### config.mk
export PLATFORM = asap7
export DESIGN_NAME = clk_div_bank
export DESIGN_NICKNAME = d
export VERILOG_FILES = /design/src/rtl/clk_div_pkg.sv /design/src/rtl/clk_div_chan.sv /design/src/rtl/clk_div_bank.sv
export SDC_FILE = /design/constraint.sdc
export NUM_CORES = 1
export LEC_CHECK = 0
export ABC_AREA = 1
export BUFFER_PORTS_ARGS = -buffer_cell BUFx3_ASAP7_75t_R
export CORE_AREA = 1 1 33.4 25.5
export CORNER = TC
export DETAILED_ROUTE_END_ITERATION = 8
export DIE_AREA = 0 0 34.4 26.5
export RECOVER_POWER = 100
export SLEW_MARGIN = 40
export SYNTH_ARGS = -nofsm -noshare
export SYNTH_HDL_FRONTEND = slang
export SYNTH_HIERARCHICAL = 1
export SYNTH_MINIMUM_KEEP_SIZE = 0
export SYNTH_SLANG_ARGS = --single-unit
export TNS_END_PERCENT = 1
### constraint.sdc
# times in ps, capacitances in fF
create_clock -name clk_125 -period 740 [get_ports clk_125]
set_input_delay 148 -clock clk_125 [delete_from_list [all_inputs] [get_ports clk_125]]
set_output_delay 148 -clock clk_125 [all_outputs]
set_load 5 [all_outputs]
### src/rtl/clk_div_pkg.sv
// Shared constants and mode encoding for the clk_125 divider bank.
package clk_div_pkg;

  localparam int          CW_DEFAULT      = 24;
  localparam int unsigned DEF_DIV_DEFAULT = 8333333;

  typedef enum logic {
    MODE_TOGGLE = 1'b0,
    MODE_PULSE  = 1'b1
  } mode_e;

endpackage

### src/rtl/clk_div_chan.sv
// One divider channel: counter, active terminal count/mode, one-deep shadow
// register that is applied at the next wrap, disable, or sync.
module clk_div_chan
  import clk_div_pkg::*;
#(
  parameter int             CW       = CW_DEFAULT,
  parameter logic [CW-1:0]  DEF_DIV  = CW'(DEF_DIV_DEFAULT),
  parameter mode_e          DEF_MODE = MODE_TOGGLE
) (
  input  logic          clk_125,
  input  logic          rst,
  input  logic          en,
  input  logic          sync,
  input  logic          wr,
  input  logic [CW-1:0] wr_div,
  input  mode_e         wr_mode,
  output logic          pending,
  output logic          clk_out,
  output logic          tick
);

  logic [CW-1:0] cnt, cnt_nxt;
  logic [CW-1:0] tc, tc_nxt;
  logic [CW-1:0] shd_div, shd_div_nxt;
  mode_e         mode, mode_nxt;
  mode_e         shd_mode, shd_mode_nxt;
  logic          pend_nxt;
  logic          clk_nxt;
  logic          tick_nxt;
  logic          wrap;

  // NOTE: every variable gets its default before any branch, so no path
  // through this block can leave one unassigned and infer a latch.
  always_comb begin
    cnt_nxt      = cnt;
    tc_nxt       = tc;
    mode_nxt     = mode;
    shd_div_nxt  = shd_div;
    shd_mode_nxt = shd_mode;
    pend_nxt     = pending;
    clk_nxt      = clk_out;
    tick_nxt     = 1'b0;
    wrap         = (cnt == tc);

    if (wr) begin
      shd_div_nxt  = wr_div;
      shd_mode_nxt = wr_mode;
    end

    if (sync || !en) begin
      // Stopped or restarting: a write on this edge goes straight to the
      // active registers, otherwise any waiting shadow is taken.
      cnt_nxt  = '0;
      clk_nxt  = 1'b0;
      pend_nxt = 1'b0;
      if (wr) begin
        tc_nxt   = wr_div;
        mode_nxt = wr_mode;
      end else if (pending) begin
        tc_nxt   = shd_div;
        mode_nxt = shd_mode;
      end
    end else if (wrap) begin
      cnt_nxt  = '0;
      tick_nxt = 1'b1;
      pend_nxt = wr;
      if (pending) begin
        tc_nxt   = shd_div;
        mode_nxt = shd_mode;
      end
      // Output follows the mode in force from this edge on; a channel
      // leaving pulse mode restarts its toggle level from 0.
      if (mode_nxt == MODE_PULSE)  clk_nxt = 1'b1;
      else if (mode == MODE_PULSE) clk_nxt = 1'b0;
      else                         clk_nxt = !clk_out;
    end else begin
      cnt_nxt = cnt + CW'(1);
      if (mode == MODE_PULSE) clk_nxt = 1'b0;
      if (wr) pend_nxt = 1'b1;
    end
  end

  // NOTE: state registers use non-blocking assignments only; the async
  // reset clears the outputs immediately, without waiting for an edge.
  always_ff @(posedge clk_125 or posedge rst) begin
    if (rst) begin
      cnt      <= '0;
      tc       <= DEF_DIV;
      mode     <= DEF_MODE;
      shd_div  <= DEF_DIV;
      shd_mode <= DEF_MODE;
      pending  <= 1'b0;
      clk_out  <= 1'b0;
      tick     <= 1'b0;
    end else begin
      cnt      <= cnt_nxt;
      tc       <= tc_nxt;
      mode     <= mode_nxt;
      shd_div  <= shd_div_nxt;
      shd_mode <= shd_mode_nxt;
      pending  <= pend_nxt;
      clk_out  <= clk_nxt;
      tick     <= tick_nxt;
    end
  end

endmodule

### src/rtl/clk_div_bank.sv
// NCH-channel programmable clock/tick generator in the clk_125 domain;
// holds config decode and the per-channel ready mux.
module clk_div_bank
  import clk_div_pkg::*;
#(
  parameter int          NCH      = 4,
  parameter int          CW       = CW_DEFAULT,
  parameter int unsigned DEF_DIV  = DEF_DIV_DEFAULT,
  parameter bit          DEF_MODE = 1'b0,
  // Derived; not meant to be overridden.
  parameter int          CHW      = (NCH > 1) ? $clog2(NCH) : 1
) (
  input  logic           clk_125,
  input  logic           rst,
  input  logic [NCH-1:0] en,
  input  logic           sync,
  input  logic           cfg_valid,
  output logic           cfg_ready,
  input  logic [CHW-1:0] cfg_ch,
  input  logic [CW-1:0]  cfg_div,
  input  logic           cfg_mode,
  output logic [NCH-1:0] clk_out,
  output logic [NCH-1:0] tick
);

  logic [NCH-1:0]      pending;
  logic [2**CHW-1:0]   pend_ext;
  logic [NCH-1:0]      wr;

  // Unused select codes read as not pending, so writes to them are
  // accepted and dropped.
  always_comb begin
    pend_ext            = '0;
    pend_ext[NCH-1:0]   = pending;
  end

  assign cfg_ready = !pend_ext[cfg_ch];

  for (genvar i = 0; i < NCH; i++) begin : g_chan
    assign wr[i] = cfg_valid && cfg_ready && (cfg_ch == CHW'(i));

    clk_div_chan #(
      .CW       (CW),
      .DEF_DIV  (CW'(DEF_DIV)),
      .DEF_MODE (mode_e'(DEF_MODE))
    ) u_chan (
      .clk_125 (clk_125),
      .rst     (rst),
      .en      (en[i]),
      .sync    (sync),
      .wr      (wr[i]),
      .wr_div  (cfg_div),
      .wr_mode (mode_e'(cfg_mode)),
      .pending (pending[i]),
      .clk_out (clk_out[i]),
      .tick    (tick[i])
    );
  end

endmodule
* Word-level counts from Yosys, hierarchy flattened
Cells that the tools add are included.
** Word-level totals
- Output and inout port bits :: 9
- Word-level logic and storage cells :: 165
- Input bits :: 35
- Register bits :: 308
** Cells by class
- Reduce and logical (&&, ||, !) cells :: 31
- $lt $le $gt $ge :: 1
- Muxes and demuxes :: 90
- Add/sub/neg operators :: 4
- Eq/ne operators :: 7
** Operators with widths (count)
- $mux W24 :: 24
- $add A24 B1 Y24 const B :: 4
- $eq A24 B24 Y1 :: 4
- $mux W1 :: 65
- $reduce_bool A3 Y1 :: 8
- $logic_not A1 Y1 :: 9
- $reduce_bool A2 Y1 :: 4
- $logic_and A1 B1 Y1 :: 5
- $eq A2 B2 Y1 const B :: 2
- $logic_or A1 B1 Y1 :: 4
- $lt A2 B3 Y1 const B :: 1
- $bmux W1 S2 :: 1
- $eq A2 B1 Y1 const B :: 1
- $logic_not A2 Y1 :: 1

* Depth between registers and ports, before layout
Gate-level depths: netlist of run 1.
- Word-level depth :: 8
- Gate-level depth with buffers :: 16
- Depth with buffers taken out :: 13

* By module
The synthesis of run 1 kept the hierarchy.
** Modules (own cells, without submodules)
- clk_div_chan (g_chan[0].u_chan ...) :: instances 3, seq. area each 29.189 um^2, area each 77.259 um^2, cells each 509
- clk_div_chan (g_chan[3].u_chan) :: instances 1, seq. area each 29.189 um^2, area each 78.003 um^2, cells each 513
- clk_div_bank :: instances 1, seq. area each 0.000 um^2, area each 2.070 um^2, cells each 21

* Least setup slack after synthesis of run 1
OpenSTA, ideal clock, no wires.
- Kind :: input port to flip-flop
- From :: in cfg_ch[0]
- To :: reg g_chan[1].u_chan.tc[0]
- Buffers on the path :: 3
- Cell stages on the path :: 12
- Library setup time :: 21.7 ps
- Slack :: 294.3 ps
- Data arrival time :: 424.0 ps
- Required time :: 718.3 ps
- Cell sequence :: BUFx6f > AND2x4 > NOR2x1 > AND4x2 > BUFx3 > INVx3 > NOR2x1 > NOR2x2 > INVx3 > BUFx8 > NAND3x2 > NAND2x2
** Between the ends
- Longest elaborated chain between the ends :: 7
- Elaborated cells between the ends (all ways) :: 8
- Those cells by class :: eq/ne: 1; mux: 4; reduce/logical: 3
** RTL lines
- start, declared :: line clk_div_bank.sv:19 : input logic [CHW-1:0] cfg_ch,
- $bmux W1 S2 :: line clk_div_bank.sv:37 : assign cfg_ready = !pend_ext[cfg_ch];
- $mux W1 (implied by the code) :: line clk_div_bank.sv:37
- $logic_not A1 Y1 :: line clk_div_bank.sv:37
- $logic_and A1 B1 Y1 :: line clk_div_bank.sv:40 : assign wr[i] = cfg_valid && cfg_ready && (cfg_ch == CHW'(i));
- $logic_and A1 B1 Y1 (*) :: line clk_div_bank.sv:40
- net wr[1] :: line clk_div_bank.sv:28 : logic [NCH-1:0] wr;
- $mux W24 (*) :: line clk_div_chan.sv:56 : if (wr) begin
- $mux W24 (*) :: line clk_div_chan.sv:50 : if (sync || !en) begin
- end signal, assigned :: line clk_div_chan.sv:97 : tc <= tc_nxt;
- end, declared :: line clk_div_chan.sv:23 : logic [CW-1:0] tc, tc_nxt;
The timed path passes the listed nets; every way through them passes the cells marked *. The select of a mux whose other input is x is not followed.
A chain may end at the register's enable or synchronous reset.

* Final worst setup path of run 1
- From :: reg g_chan[1].u_chan.pending
- To :: reg g_chan[0].u_chan.tc[2]
** Between the ends
- Longest elaborated chain between the ends :: 7
** RTL lines
- start, declared :: line clk_div_chan.sv:17 : output logic pending,
- start signal, assigned :: line clk_div_chan.sv:101 : pending <= pend_nxt;
- $bmux W1 S2 :: line clk_div_bank.sv:37
- $mux W1 (implied by the code) :: line clk_div_bank.sv:37
- $logic_not A1 Y1 :: line clk_div_bank.sv:37
- $logic_and A1 B1 Y1 (2 in a row) :: line clk_div_bank.sv:40
- net wr[0] :: line clk_div_bank.sv:28
- $mux W24 :: line clk_div_chan.sv:56
- $mux W24 :: line clk_div_chan.sv:50
- end signal, assigned :: line clk_div_chan.sv:97
- end, declared :: line clk_div_chan.sv:23
The timed path passes the listed nets, and every way through them passes these cells. The select of a mux whose other input is x is not followed.

==> results of run 1 <==
## per-layer routing
metal / GRT usage (%) / vias up / routed length, um
M1: - / 6604 / -
M3: 14.7 / 741 / 2720
M7: 0 / - / 0
M5: 0.858 / 2 / 86
M2: 19.9 / 10512 / 2390
M4: 1.64 / 52 / 502
M6: 0 / 0 / 2
## sequential cells by signal, summed over array words and instances (netlist names)
| register | count |
|---|---|
| g_chan.u_chan/clk_out | 4 |
| g_chan.u_chan/cnt | 96 |
| g_chan.u_chan/mode | 4 |
| g_chan.u_chan/pending | 4 |
| g_chan.u_chan/shd_div | 96 |
| g_chan.u_chan/shd_mode | 4 |
| g_chan.u_chan/tc | 96 |
| g_chan.u_chan/tick | 4 |
## synth_stat cells
library cell  number
AND2x2            52
AND2x4             3
AND3x1            92
AND3x2            14
AND3x4            45
AND4x1             6
AND4x2             2
AO21x1           180
AO32x1            24
AOI211x1           2
AOI21x1           13
BUFx12f            9
BUFx2             48
BUFx3              4
BUFx4f             1
BUFx6f            24
BUFx8              6
DFFASRHQNx1      308
INVx1            282
INVx2              9
INVx3              7
NAND2x1          140
NAND2x2           99
NAND3x1           28
NAND3x2           88
NOR2x1           223
NOR2x2            15
NOR3x1             8
OA21x2             1
OAI21x1          119
OAI22x1            4
OR2x2              7
OR3x1             18
OR4x1              6
TIEHIx1            4
XNOR2x1           37
XNOR2x2           24
XOR2x1            54
XOR2x2            55
## final cells by class
class                           count  area share, %
Timing Repair Buffer               83           2.60
Clock buffer                       28           2.06
Inverter                          298           3.93
Sequential cell                   308           34.7
Tap cell                          226           1.96
Multi-Input combinational cell   1359           50.6
Clock inverter                      4         0.0954
Tie cell                          308           4.00
## worst reg2reg max path, delay by kind of cell, from the launching register on
family          cells  stage delay, ps
simple gates        7             251
buf+inv             3             244
flops               1              69
compound gates      1              26
## power groups by stage
stage	sequential [uW]	combinational, uW	clock [uW]
final	445	392	375
after global routing	448	413	395
after CTS	445	392	381
after detailed placement	454	391	0
after global placement	453	383	0
after floorplan	447	366	0
## cell usage in the layout, fill, tap and decap left out, types with 18 or more instances in the layout
cell         count
OR3x1           18
NAND2x2         96
INVx1          291
NAND2x1        143
XNOR2x1         37
TIEHIx1        308
XOR2x1          54
AND3x1          92
NAND3x1         28
AO21x1         180
XOR2x2          55
BUFx2           37
BUFx3           40
AND3x4          45
AO32x1          24
NAND3x2         88
AND2x2          52
BUFx16f         24
DFFASRHQNx1    308
OAI21x1        119
XNOR2x2         24
NOR2x1         225
## worst paths after layout
kind,depth (start not counted),end,start,slack [ps]
worst max-delay path,11,g_chan[0].u_chan/tc[2],g_chan[1].u_chan/pending,130
worst min-delay path,1,g_chan[2].u_chan/pending,g_chan[2].u_chan/pending,59
worst max register to register,11,g_chan[0].u_chan/tc[2],g_chan[1].u_chan/pending,130
worst min register to register,1,g_chan[2].u_chan/pending,g_chan[2].u_chan/pending,59
max in group asynchronous,3,g_chan[0].u_chan/shd_div[2],rst,293
min in group asynchronous,2,g_chan[2].u_chan/clk_out,rst,91
## metrics by stage
step / utilization [%] / cells
after CTS: 42.8 / 2606
after detailed placement: 41.9 / 2574
after floorplan: - / 2365
after global routing: 42.8 / 2614
final: 42.8 / 2614
after global placement: 41.6 / 2568
## cell families (layout without fill, tap and decap cells)
logic type / count (synthesis) / in the layout
DFF: 308 / 308
and+or+nand+nor: 846 / 846
AOI/OAI and AO/OA: 343 / 343
other: 4 / 308
buffers and inverters: 390 / 413
xor gates and xnor gates: 170 / 170
==> key figures, run 1 <==
STA
  • Post-route setup TNS: 0 ps
  • Final Critical Period: approximately 600 ps
  • Fmax: 1640 MHz
  • Slew HR: -45.4%
  • Slew Viols, Final: ~190
  • Final setup violation count: 0
  • Worst hold margin: 59.1 ps
  • Fin crit share: around 82%
  • Clk_skew: ~9 ps
  • Post-route setup slack: roughly 130 ps
  • Unrepaired setup endpoints after global routing: false
  • Fin. Hold Viols: 0
  • Worst Tran Pin Value: approximately 470 ps

Synth
  • Largest family of logic cells by synthesized area: simple AND/OR/NAND/NOR gates
  • Compound-gate portion of the synthesized area: between 10% and 20%
  • Cell accounting for the most synthesized area: DFFASRHQNx1
  • Synthesis Warnings: 36
  • Post-Syn Instances: about 2100
  • Netlist cell types: 39
  • Adder-Cell Fraction of Synth Area: 0%
  • Ranking of synthesized cells by area: DFFASRHQNx1, NAND3x2, NOR2x1
  • XOR/XNOR share of the synthesized area: a little under a tenth
  • Simple-gate share of the synthesized area: roughly 34%
  • Mapped Avg Cell Area: approximately 0.15 um^2
  • Top cell type's share of synthesized area: a little under two fifths
  • Synth Register Bits: between 300 and 400
  • Register area share after synthesis: between 30% and 40%
  • Cell Area, Synth: 312 um^2

Die
  • Die H: 26.5 um
  • Overall die area: 912 um^2
  • Starting density of the core: approximately 40%
  • I/O Pins: 44
  • Rows: 90
  • Die width: 34.4 um
  • CORE AREA: 786 um^2

Drt
  • Drt first pass iters: 4
  • Drc violations: 0
  • Vias: around 18000
  • WL/cell: 2.18 um
  • Initial DRC Count: 380
  • Detail Route Antenna Nets: 0
  • Number of vias per cell: slightly below 7
  • DRT Wirelength: ~5700 um

Cells and area
  • Post-route cell area: 336 um^2
  • Area Overhead vs Synth: 7.87%
  • Nets: 2411
  • Area of the multi-input gates: 170 um^2
  • Share of cells above drive strength 1: a little over a fifth
  • Sequential cell area: 117 um^2
  • # fillers: between 3000 and 4000
  • Diodes inserted: 0

Critical path
  • Crit path DAT: between 600 and 700 ps
  • Startpoint Class: flop
  • Max FO, Critical Path: 27
  • CP endpoint kind: flop
  • Worst-path cell chain: INVx1, AND2x4, NOR2x1, AND4x2, INVx3, NOR2x1, INVx1, AND3x1, AO21x1, NAND3x2, NAND2x2
  • Max stage delay on crit path: between 100 and 150 ps
  • CP delay by family, top: buffers and inverters
  • Crit-path slowest cell: INVx1
  • CP bufs+invs: 3
  • Setup CP Type: flop to flop
  • Req. time, crit path: 807 ps

Global route
  • GRT Total Usage: ~7.6%
  • First-pass GRT wire length: 9100 um
  • Overflow after GRT: 0
  • Vias in the first global route: between 15000 and 20000
  • Largest net degree at the start of global routing: a little under 80

Placement
  • Gpl congestion: roughly 0.55
  • Port Buf Inserts: 43
  • Placed cell area: 329 um^2
  • Detailed placement HPWL: around 4200 um
  • Dpl ws: approximately 180 ps

Pwr
  • Pleak: between 0.2 and 0.25 uW
  • Reg power frac: between 30% and 40%
  • Comb power frac: between 30% and 40%
  • Sw Ratio: around two fifths
  • Final Power: around 1200 uW
  • Clock Power Share: a little under a third
  • Switching power total: roughly 470 uW
  • Peak VDD IR: 0.00188 V
  • Pwr Density: 3600 nW/um^2
  • Cell Int Power: 741 uW

Clocking
  • # H-tree levels: 1
  • Root buf cell: BUFx8
  • Hold buffers post-CTS: 0
  • Clock Latency Late Sink: ~91 ps
  • Worst-path clk slew: 17 ps
  • Num CTS Buffers: 18
  • Setup bufs post-CTS: 0
  • Post-CTS Resized: 0
  • CTS tree: built
  • Clock Sinks: 308
  • Clock Path Buffers: 3

Worst hold path
  • Hold/Removal Path Class: flop to flop

Status
  • Status: finished, violations left
  • Violated checks: max-capacitance violations, max-slew violations

Flow run
  • Maxcap violations: 1
Note: power is estimated with default switching activity, not from simulation.
==> run 2: changes to the inputs <==
==> constraint.sdc (replaced) <==
# times in ps, capacitances in fF
create_clock -name clk_125 -period 510 [get_ports clk_125]
set_input_delay 102 -clock clk_125 [delete_from_list [all_inputs] [get_ports clk_125]]
set_output_delay 102 -clock clk_125 [all_outputs]
set_load 5 [all_outputs]
==> key figures, run 2 (synthesized netlist as in run 1, its figures left out) <==
Status
  • Status: finished, violations left
  • Violated checks: max-slew violations

Critical path
  • CP endpoint kind: flop
  • CP bufs+invs: 5 (+2)
  • Reg2Reg Setup Slack: 34 ps (-97 ps)
  • Startpoint Class: flop
  • Max FO, Critical Path: 24 (-11%)
  • Worst-path cell chain: INVx1, INVx1, NOR2x1, NOR2x1, AND4x2, INVx3, NOR2x1, BUFx2, INVx1, AND3x1, AO21x1, NAND3x2, NAND2x2
  • Max stage delay on crit path: 76 ps (-50 ps)
  • CP delay by family, top: buffers and inverters
  • Worst r2r src: g_chan[0].u_chan/pending
  • Req. time, crit path: 579 ps (-228 ps)
  • Worst R2R Path Depth: 13 (+2)
  • Reg2reg end: g_chan[0].u_chan/tc[0]
  • Crit path DAT: 546 ps (-131 ps)
  • Setup CP Type: flop to flop
  • Crit-path slowest cell: INVx1

Drt
  • Number of vias per cell: 6.85 (about the same)
  • DRT Wirelength: 5700 um (-0.12%)
  • Initial DRC Count: 378 (-0.53%)
  • Drc violations: 0 (unchanged)
  • Drt first pass iters: 4 (unchanged)
  • WL M2: 2390 um (about the same)
  • Vias: 17942 (+0.17%)
  • WL/cell: 2.17 um (-0.31%)
  • Detail Route Antenna Nets: 0 (unchanged)
  • M4 WL: 500 um (-0.40%)
  • M3 WL: 2720 um (-0.18%)

Worst hold path
  • Hold/Removal Path Class: input pin to flop
  • Min-Delay Endpoint: g_chan[1].u_chan/shd_div[0]
  • Min-Delay Path Depth: 2 (+1)
  • HP Start: cfg_div[0]

STA
  • Clk_skew: 11.0 ps (+1.99 ps)
  • Fmax: 2100 MHz (+28%)
  • Worst hold margin: 40.9 ps (-18.3 ps)
  • Unrepaired setup endpoints after global routing: false
  • Post-route setup slack: 33.5 ps (-96.7 ps)
  • Worst Tran Pin Value: 384 ps (-81.6 ps)
  • Slew HR: -19.9% (+26 points)
  • Post-route setup TNS: 0 ps (unchanged)
  • Fin. Hold Viols: 0 (unchanged)
  • Slew Viols, Final: 78 (-59%)
  • Fin crit share: 93.4% (+11 points)
  • Final setup violation count: 0 (unchanged)
  • Final Critical Period: 476 ps (-133 ps)

Cells and area
  • # fillers: 3792 (+2.0%)
  • Post-route cell area: 336 um^2 (-0.16%)
  • Area Overhead vs Synth: 7.69%
  • Share of cells above drive strength 1: 22.2% (+0.41 points)
  • Largest regs: g_chan.u_chan/cnt: 96 flops, g_chan.u_chan/shd_div: 96 flops, g_chan.u_chan/tc: 96 flops
  • Nets: 2416 (+0.21%)
  • Commonest non-fill, non-tap cells in the layout: DFFASRHQNx1, TIEHIx1, INVx1
  • Diodes inserted: 0 (unchanged)
  • Sequential cell area: 117 um^2 (unchanged)
  • Area of the multi-input gates: 170 um^2 (unchanged)

Pwr
  • Pleak: 0.239 uW (-0.99%)
  • Cell Int Power: 1070 uW (+45%)
  • Clock Power Share: 31.4% (+0.5 points)
  • Sw Ratio: 39.1% (+0.34 points)
  • Comb power frac: 32.0% (-0.4 points)
  • Switching power total: 689 uW (+47%)
  • Peak VDD IR: 0.00330 V (+76%)
  • Pwr Density: 5240 nW/um^2 (+46%)
  • Reg power frac: 36.6% (about the same)
  • Final Power: 1760 uW (+45%)

Placement
  • Placed cell area: 329 um^2 (about the same)
  • Gpl congestion: 0.557 (+1.4%)
  • Port Buf Inserts: 43 (unchanged)
  • Detailed placement HPWL: 4240 um (+1.3%)
  • Dpl ws: 51.4 ps (-129 ps)

Die
  • CORE AREA: 786 um^2 (unchanged)
  • Die H: 26.5 um (unchanged)
  • Starting density of the core: 39.7% (unchanged)
  • Die width: 34.4 um (unchanged)
  • Rows: 90 (unchanged)
  • Overall die area: 912 um^2 (unchanged)
  • I/O Pins: 44 (unchanged)

Clocking
  • Root buf cell: BUFx8
  • Hold buffers post-CTS: 0 (unchanged)
  • # H-tree levels: 1 (unchanged)
  • CTS tree: built
  • Clock Path Buffers: 3 (unchanged)
  • Worst-path clk slew: 20 ps (+3 ps)
  • Num CTS Buffers: 19 (+1)
  • Setup bufs post-CTS: 0 (unchanged)
  • Clock Sinks: 308 (unchanged)
  • Clock Latency Late Sink: 91 ps (about the same)
  • Post-CTS Resized: 0 (unchanged)

Flow run
  • Maxcap violations: 0 (-1)

Global route
  • Vias in the first global route: 16997 (-0.75%)
  • GRT Total Usage: 7.61% (+0.022 points)
  • First-pass GRT wire length: 9090 um (about the same)
  • Overflow after GRT: 0 (unchanged)
  • Largest net degree at the start of global routing: 78 (unchanged)
==> run 2: layout make-up <==
| cell class | count | area share [%] |
|---|---|---|
| Clock inverter | 7 | 0.247 |
| Tap cell | 226 | 1.96 |
| Tie cell | 308 | 4.01 |
| Clock buffer | 26 | 2.04 |
| Timing Repair Buffer | 87 | 2.28 |
| Inverter | 298 | 3.97 |
| Sequential cell | 308 | 34.8 |
| Multi-Input combinational cell | 1359 | 50.7 |
==> run 2: metal layers <==
| layer | up-vias | track usage (%) | part of all wire (%) |
|---|---|---|---|
| M1 | 6620 | - | - |
| M2 | 10516 | 19.9 | 42 |
| M7 | - | 0 | 0 |
| M3 | 743 | 14.7 | 48 |
| M6 | 0 | 0 | 0 |
| M4 | 61 | 1.74 | 8.8 |
| M5 | 2 | 0.831 | 1.5 |
==> run 2: how the worst max path moves through the flow <==
| stage | from | to | cells after the start |
|---|---|---|---|
| 5_1_grt | g_chan[0].u_chan/pending | g_chan[0].u_chan/tc[5] | 13 |
| 3_5_place_dp | cfg_ch[1] | g_chan[2].u_chan/tc[1] | 12 |
| 2_1_floorplan | rst | g_chan[0].u_chan/shd_div[0] | 1 |
| 6_report | g_chan[0].u_chan/pending | g_chan[0].u_chan/tc[0] | 13 |
| 4_1_cts | g_chan[0].u_chan/pending | g_chan[2].u_chan/tc[1] | 13 |
| 3_3_place_gp | cfg_ch[1] | g_chan[2].u_chan/tc[1] | 12 |
==> run 2: metrics by stage <==
| step | cells | util, % |
|---|---|---|
| detailed placement | 2586 | 41.9 |
| CTS | 2619 | 42.9 |
| global placement | 2586 | 41.9 |
| floorplan | 2365 | - |
| finish | 2619 | 42.7 |
| global route | 2619 | 42.7 |
==> run 2: power groups by stage <==
stage	logic (uW)	clock network [uW]	registers, uW
detailed placement	569	0	658
global route	595	583	650
global placement	563	0	656
floorplan	532	0	649
finish	564	553	645
CTS	571	562	646
==> run 2: worst register-to-register path: stages (launching register included) <==
cell	delay, ps
DFFASRHQNx1	71
INVx1	36
INVx1	18
NOR2x1	18
NOR2x1	16
AND4x2	23
INVx3	18
NOR2x1	27
BUFx2	37
INVx1	78
AND3x1	56
AO21x1	26
NAND3x2	15
NAND2x2	15
==> run 3: changes to the inputs <==
==> constraint.sdc (replaced) <==
# times in ps, capacitances in fF
create_clock -name clk_125 -period 510 [get_ports clk_125]
set_input_delay 76.5 -clock clk_125 [delete_from_list [all_inputs] [get_ports clk_125]]
set_output_delay 76.5 -clock clk_125 [all_outputs]
set_load 5 [all_outputs]
==> key figures, run 3 (synthesized netlist as in run 1, its figures left out) <==
STA
  • Unrepaired setup endpoints after global routing: false
  • Slew HR: 10.3% (+30 points)
  • Post-route setup TNS: 0 ps (unchanged)
  • Fin crit share: 91.5% (-2.0 points)
  • Final setup violation count: 0 (unchanged)
  • Worst hold margin: 14.9 ps (-26.0 ps)
  • Slew Viols, Final: 0 (-100%)
  • Clk_skew: 10.5 ps (-0.536 ps)
  • Worst Tran Pin Value: 287 ps (-96.5 ps)
  • Fmax: 2140 MHz (+2.2%)
  • Final Critical Period: 466 ps (-10.1 ps)
  • Fin. Hold Viols: 0 (unchanged)

Drt
  • Drc violations: 0 (unchanged)
  • WL/cell: 2.21 um (+1.4%)
  • Initial DRC Count: 439 (+16%)
  • Number of vias per cell: 7.00 (+2.3%)
  • DRT Wirelength: 5780 um (+1.5%)
  • Vias: 18360 (+2.3%)
  • Detail Route Antenna Nets: 0 (unchanged)
  • Drt first pass iters: 4 (unchanged)

Die
  • Rows: 90 (unchanged)
  • CORE AREA: 786 um^2 (unchanged)
  • Die width: 34.4 um (unchanged)
  • I/O Pins: 44 (unchanged)
  • Starting density of the core: 39.7% (unchanged)
  • Die H: 26.5 um (unchanged)
  • Overall die area: 912 um^2 (unchanged)

Pwr
  • Pleak: 0.237 uW (-0.61%)
  • Peak VDD IR: 0.00276 V (-16%)
  • Pwr Density: 5280 nW/um^2 (+0.61%)

Placement
  • Detailed placement HPWL: 4260 um (+0.61%)
  • Gpl congestion: 0.553 (-0.79%)
  • Port Buf Inserts: 43 (unchanged)

Cells and area
  • Area Overhead vs Synth: 7.11%
  • Commonest non-fill, non-tap cells in the layout: DFFASRHQNx1, TIEHIx1, INVx1
  • Largest regs: g_chan.u_chan/cnt: 96 flops, g_chan.u_chan/shd_div: 96 flops, g_chan.u_chan/tc: 96 flops
  • Share of cells above drive strength 1: 21.8% (-0.48 points)
  • Diodes inserted: 0 (unchanged)
  • Nets: 2418 (+0.083%)

Status
  • Status: completed

Clocking
  • Post-CTS Resized: 0 (unchanged)
  • Worst-path clk slew: 18 ps (-2 ps)
  • Clock Sinks: 308 (unchanged)
  • Clock Path Buffers: 3 (unchanged)
  • CTS tree: built
  • # H-tree levels: 1 (unchanged)
  • Clock Latency Late Sink: 94 ps (+3 ps)
  • Hold buffers post-CTS: 0 (unchanged)
  • Setup bufs post-CTS: 0 (unchanged)
  • Num CTS Buffers: 19 (unchanged)
  • Root buf cell: BUFx8

Global route
  • Largest net degree at the start of global routing: 57 (-27%)
  • GRT Total Usage: 7.62% (+0.0081 points)
  • First-pass GRT wire length: 9110 um (+0.18%)
  • Overflow after GRT: 0 (unchanged)
  • Vias in the first global route: 17281 (+1.7%)

Critical path
  • CP endpoint kind: flop
  • Worst r2r src: g_chan[0].u_chan/pending
  • Worst setup path end: g_chan[3].u_chan/tc[11]
  • Startpoint Class: flop
  • Reg2Reg Setup Slack: 44 ps (+10 ps)
  • Setup CP Type: flop to flop
  • Max FO, Critical Path: 21 (-13%)
  • Crit path DAT: 537 ps (-9 ps)
  • Worst Setup SP: g_chan[0].u_chan/pending
  • Req. time, crit path: 580 ps (about the same)
  • Reg2reg end: g_chan[3].u_chan/tc[11]
  • Worst R2R Path Depth: 13 (unchanged)

Worst hold path
  • Hold/Removal Path Class: input pin to flop

Flow run
  • Maxcap violations: 0 (unchanged)
## run 3: where the power goes
group	switching (uW)	internal [uW]
Clock	274	286
Sequential	66.7	578
Combinational	352	206
Total	692	1070
## run 3: metal layers
| metal | up-vias | GRT usage (%) | wire length, um |
|---|---|---|---|
| M7 | - | 0 | 0 |
| M6 | 0 | 0 | 0 |
| M5 | 0 | 0.770 | 79 |
| M4 | 47 | 1.28 | 510 |
| M3 | 840 | 15.0 | 2770 |
| M2 | 10843 | 20.2 | 2420 |
| M1 | 6630 | - | - |
## run 3: area by class of cell
class | count | area [um^2]
Fill cell | 3683 | 452
Inverter | 298 | 13.3
Sequential cell | 308 | 117
Tap cell | 226 | 6.59
Clock inverter | 7 | 0.933
Timing Repair Buffer | 89 | 7.65
Clock buffer | 26 | 6.77
Multi-Input combinational cell | 1359 | 169
Tie cell | 308 | 13.5
## run 3: worst min path at each step
stage	from	endpoint	slack (ps)	depth (start not counted)
after global routing	cfg_div[1]	g_chan[3].u_chan/shd_div[1]	11	2
after floorplan	g_chan[3].u_chan/pending	g_chan[3].u_chan/pending	57	1
final	cfg_div[1]	g_chan[3].u_chan/shd_div[1]	15	2
after CTS	rst	g_chan[3].u_chan/tc[5]	0.7	2
after detailed placement	g_chan[0].u_chan/pending	g_chan[0].u_chan/pending	60	1
after global placement	g_chan[0].u_chan/pending	g_chan[0].u_chan/pending	59	1
## run 3: critical path, stage by stage, from the launching register on
cell	delay [ps]
DFFASRHQNx1	67
INVx1	25
INVx1	16
NOR2x1	17
OAI21x1	20
NAND2x2	15
NOR3x1	19
INVx2	24
NOR2x2	49
NOR2x2	24
INVx2	69
BUFx3	52
NAND3x1	18
NAND2x2	16
## run 3: stage by stage
stage	area (um^2)	setup slack (ps)	cells	utilization (%)	total power [uW]
2_1_floorplan	325	75.2	2365	-	1180
4_1_cts	337	69.0	2618	42.9	1790
3_3_place_gp	329	72.7	2583	41.9	1220
3_5_place_dp	330	69.7	2585	42.0	1230
6_report	334	43.6	2621	42.5	1760
5_1_grt	334	27.4	2621	42.5	1830
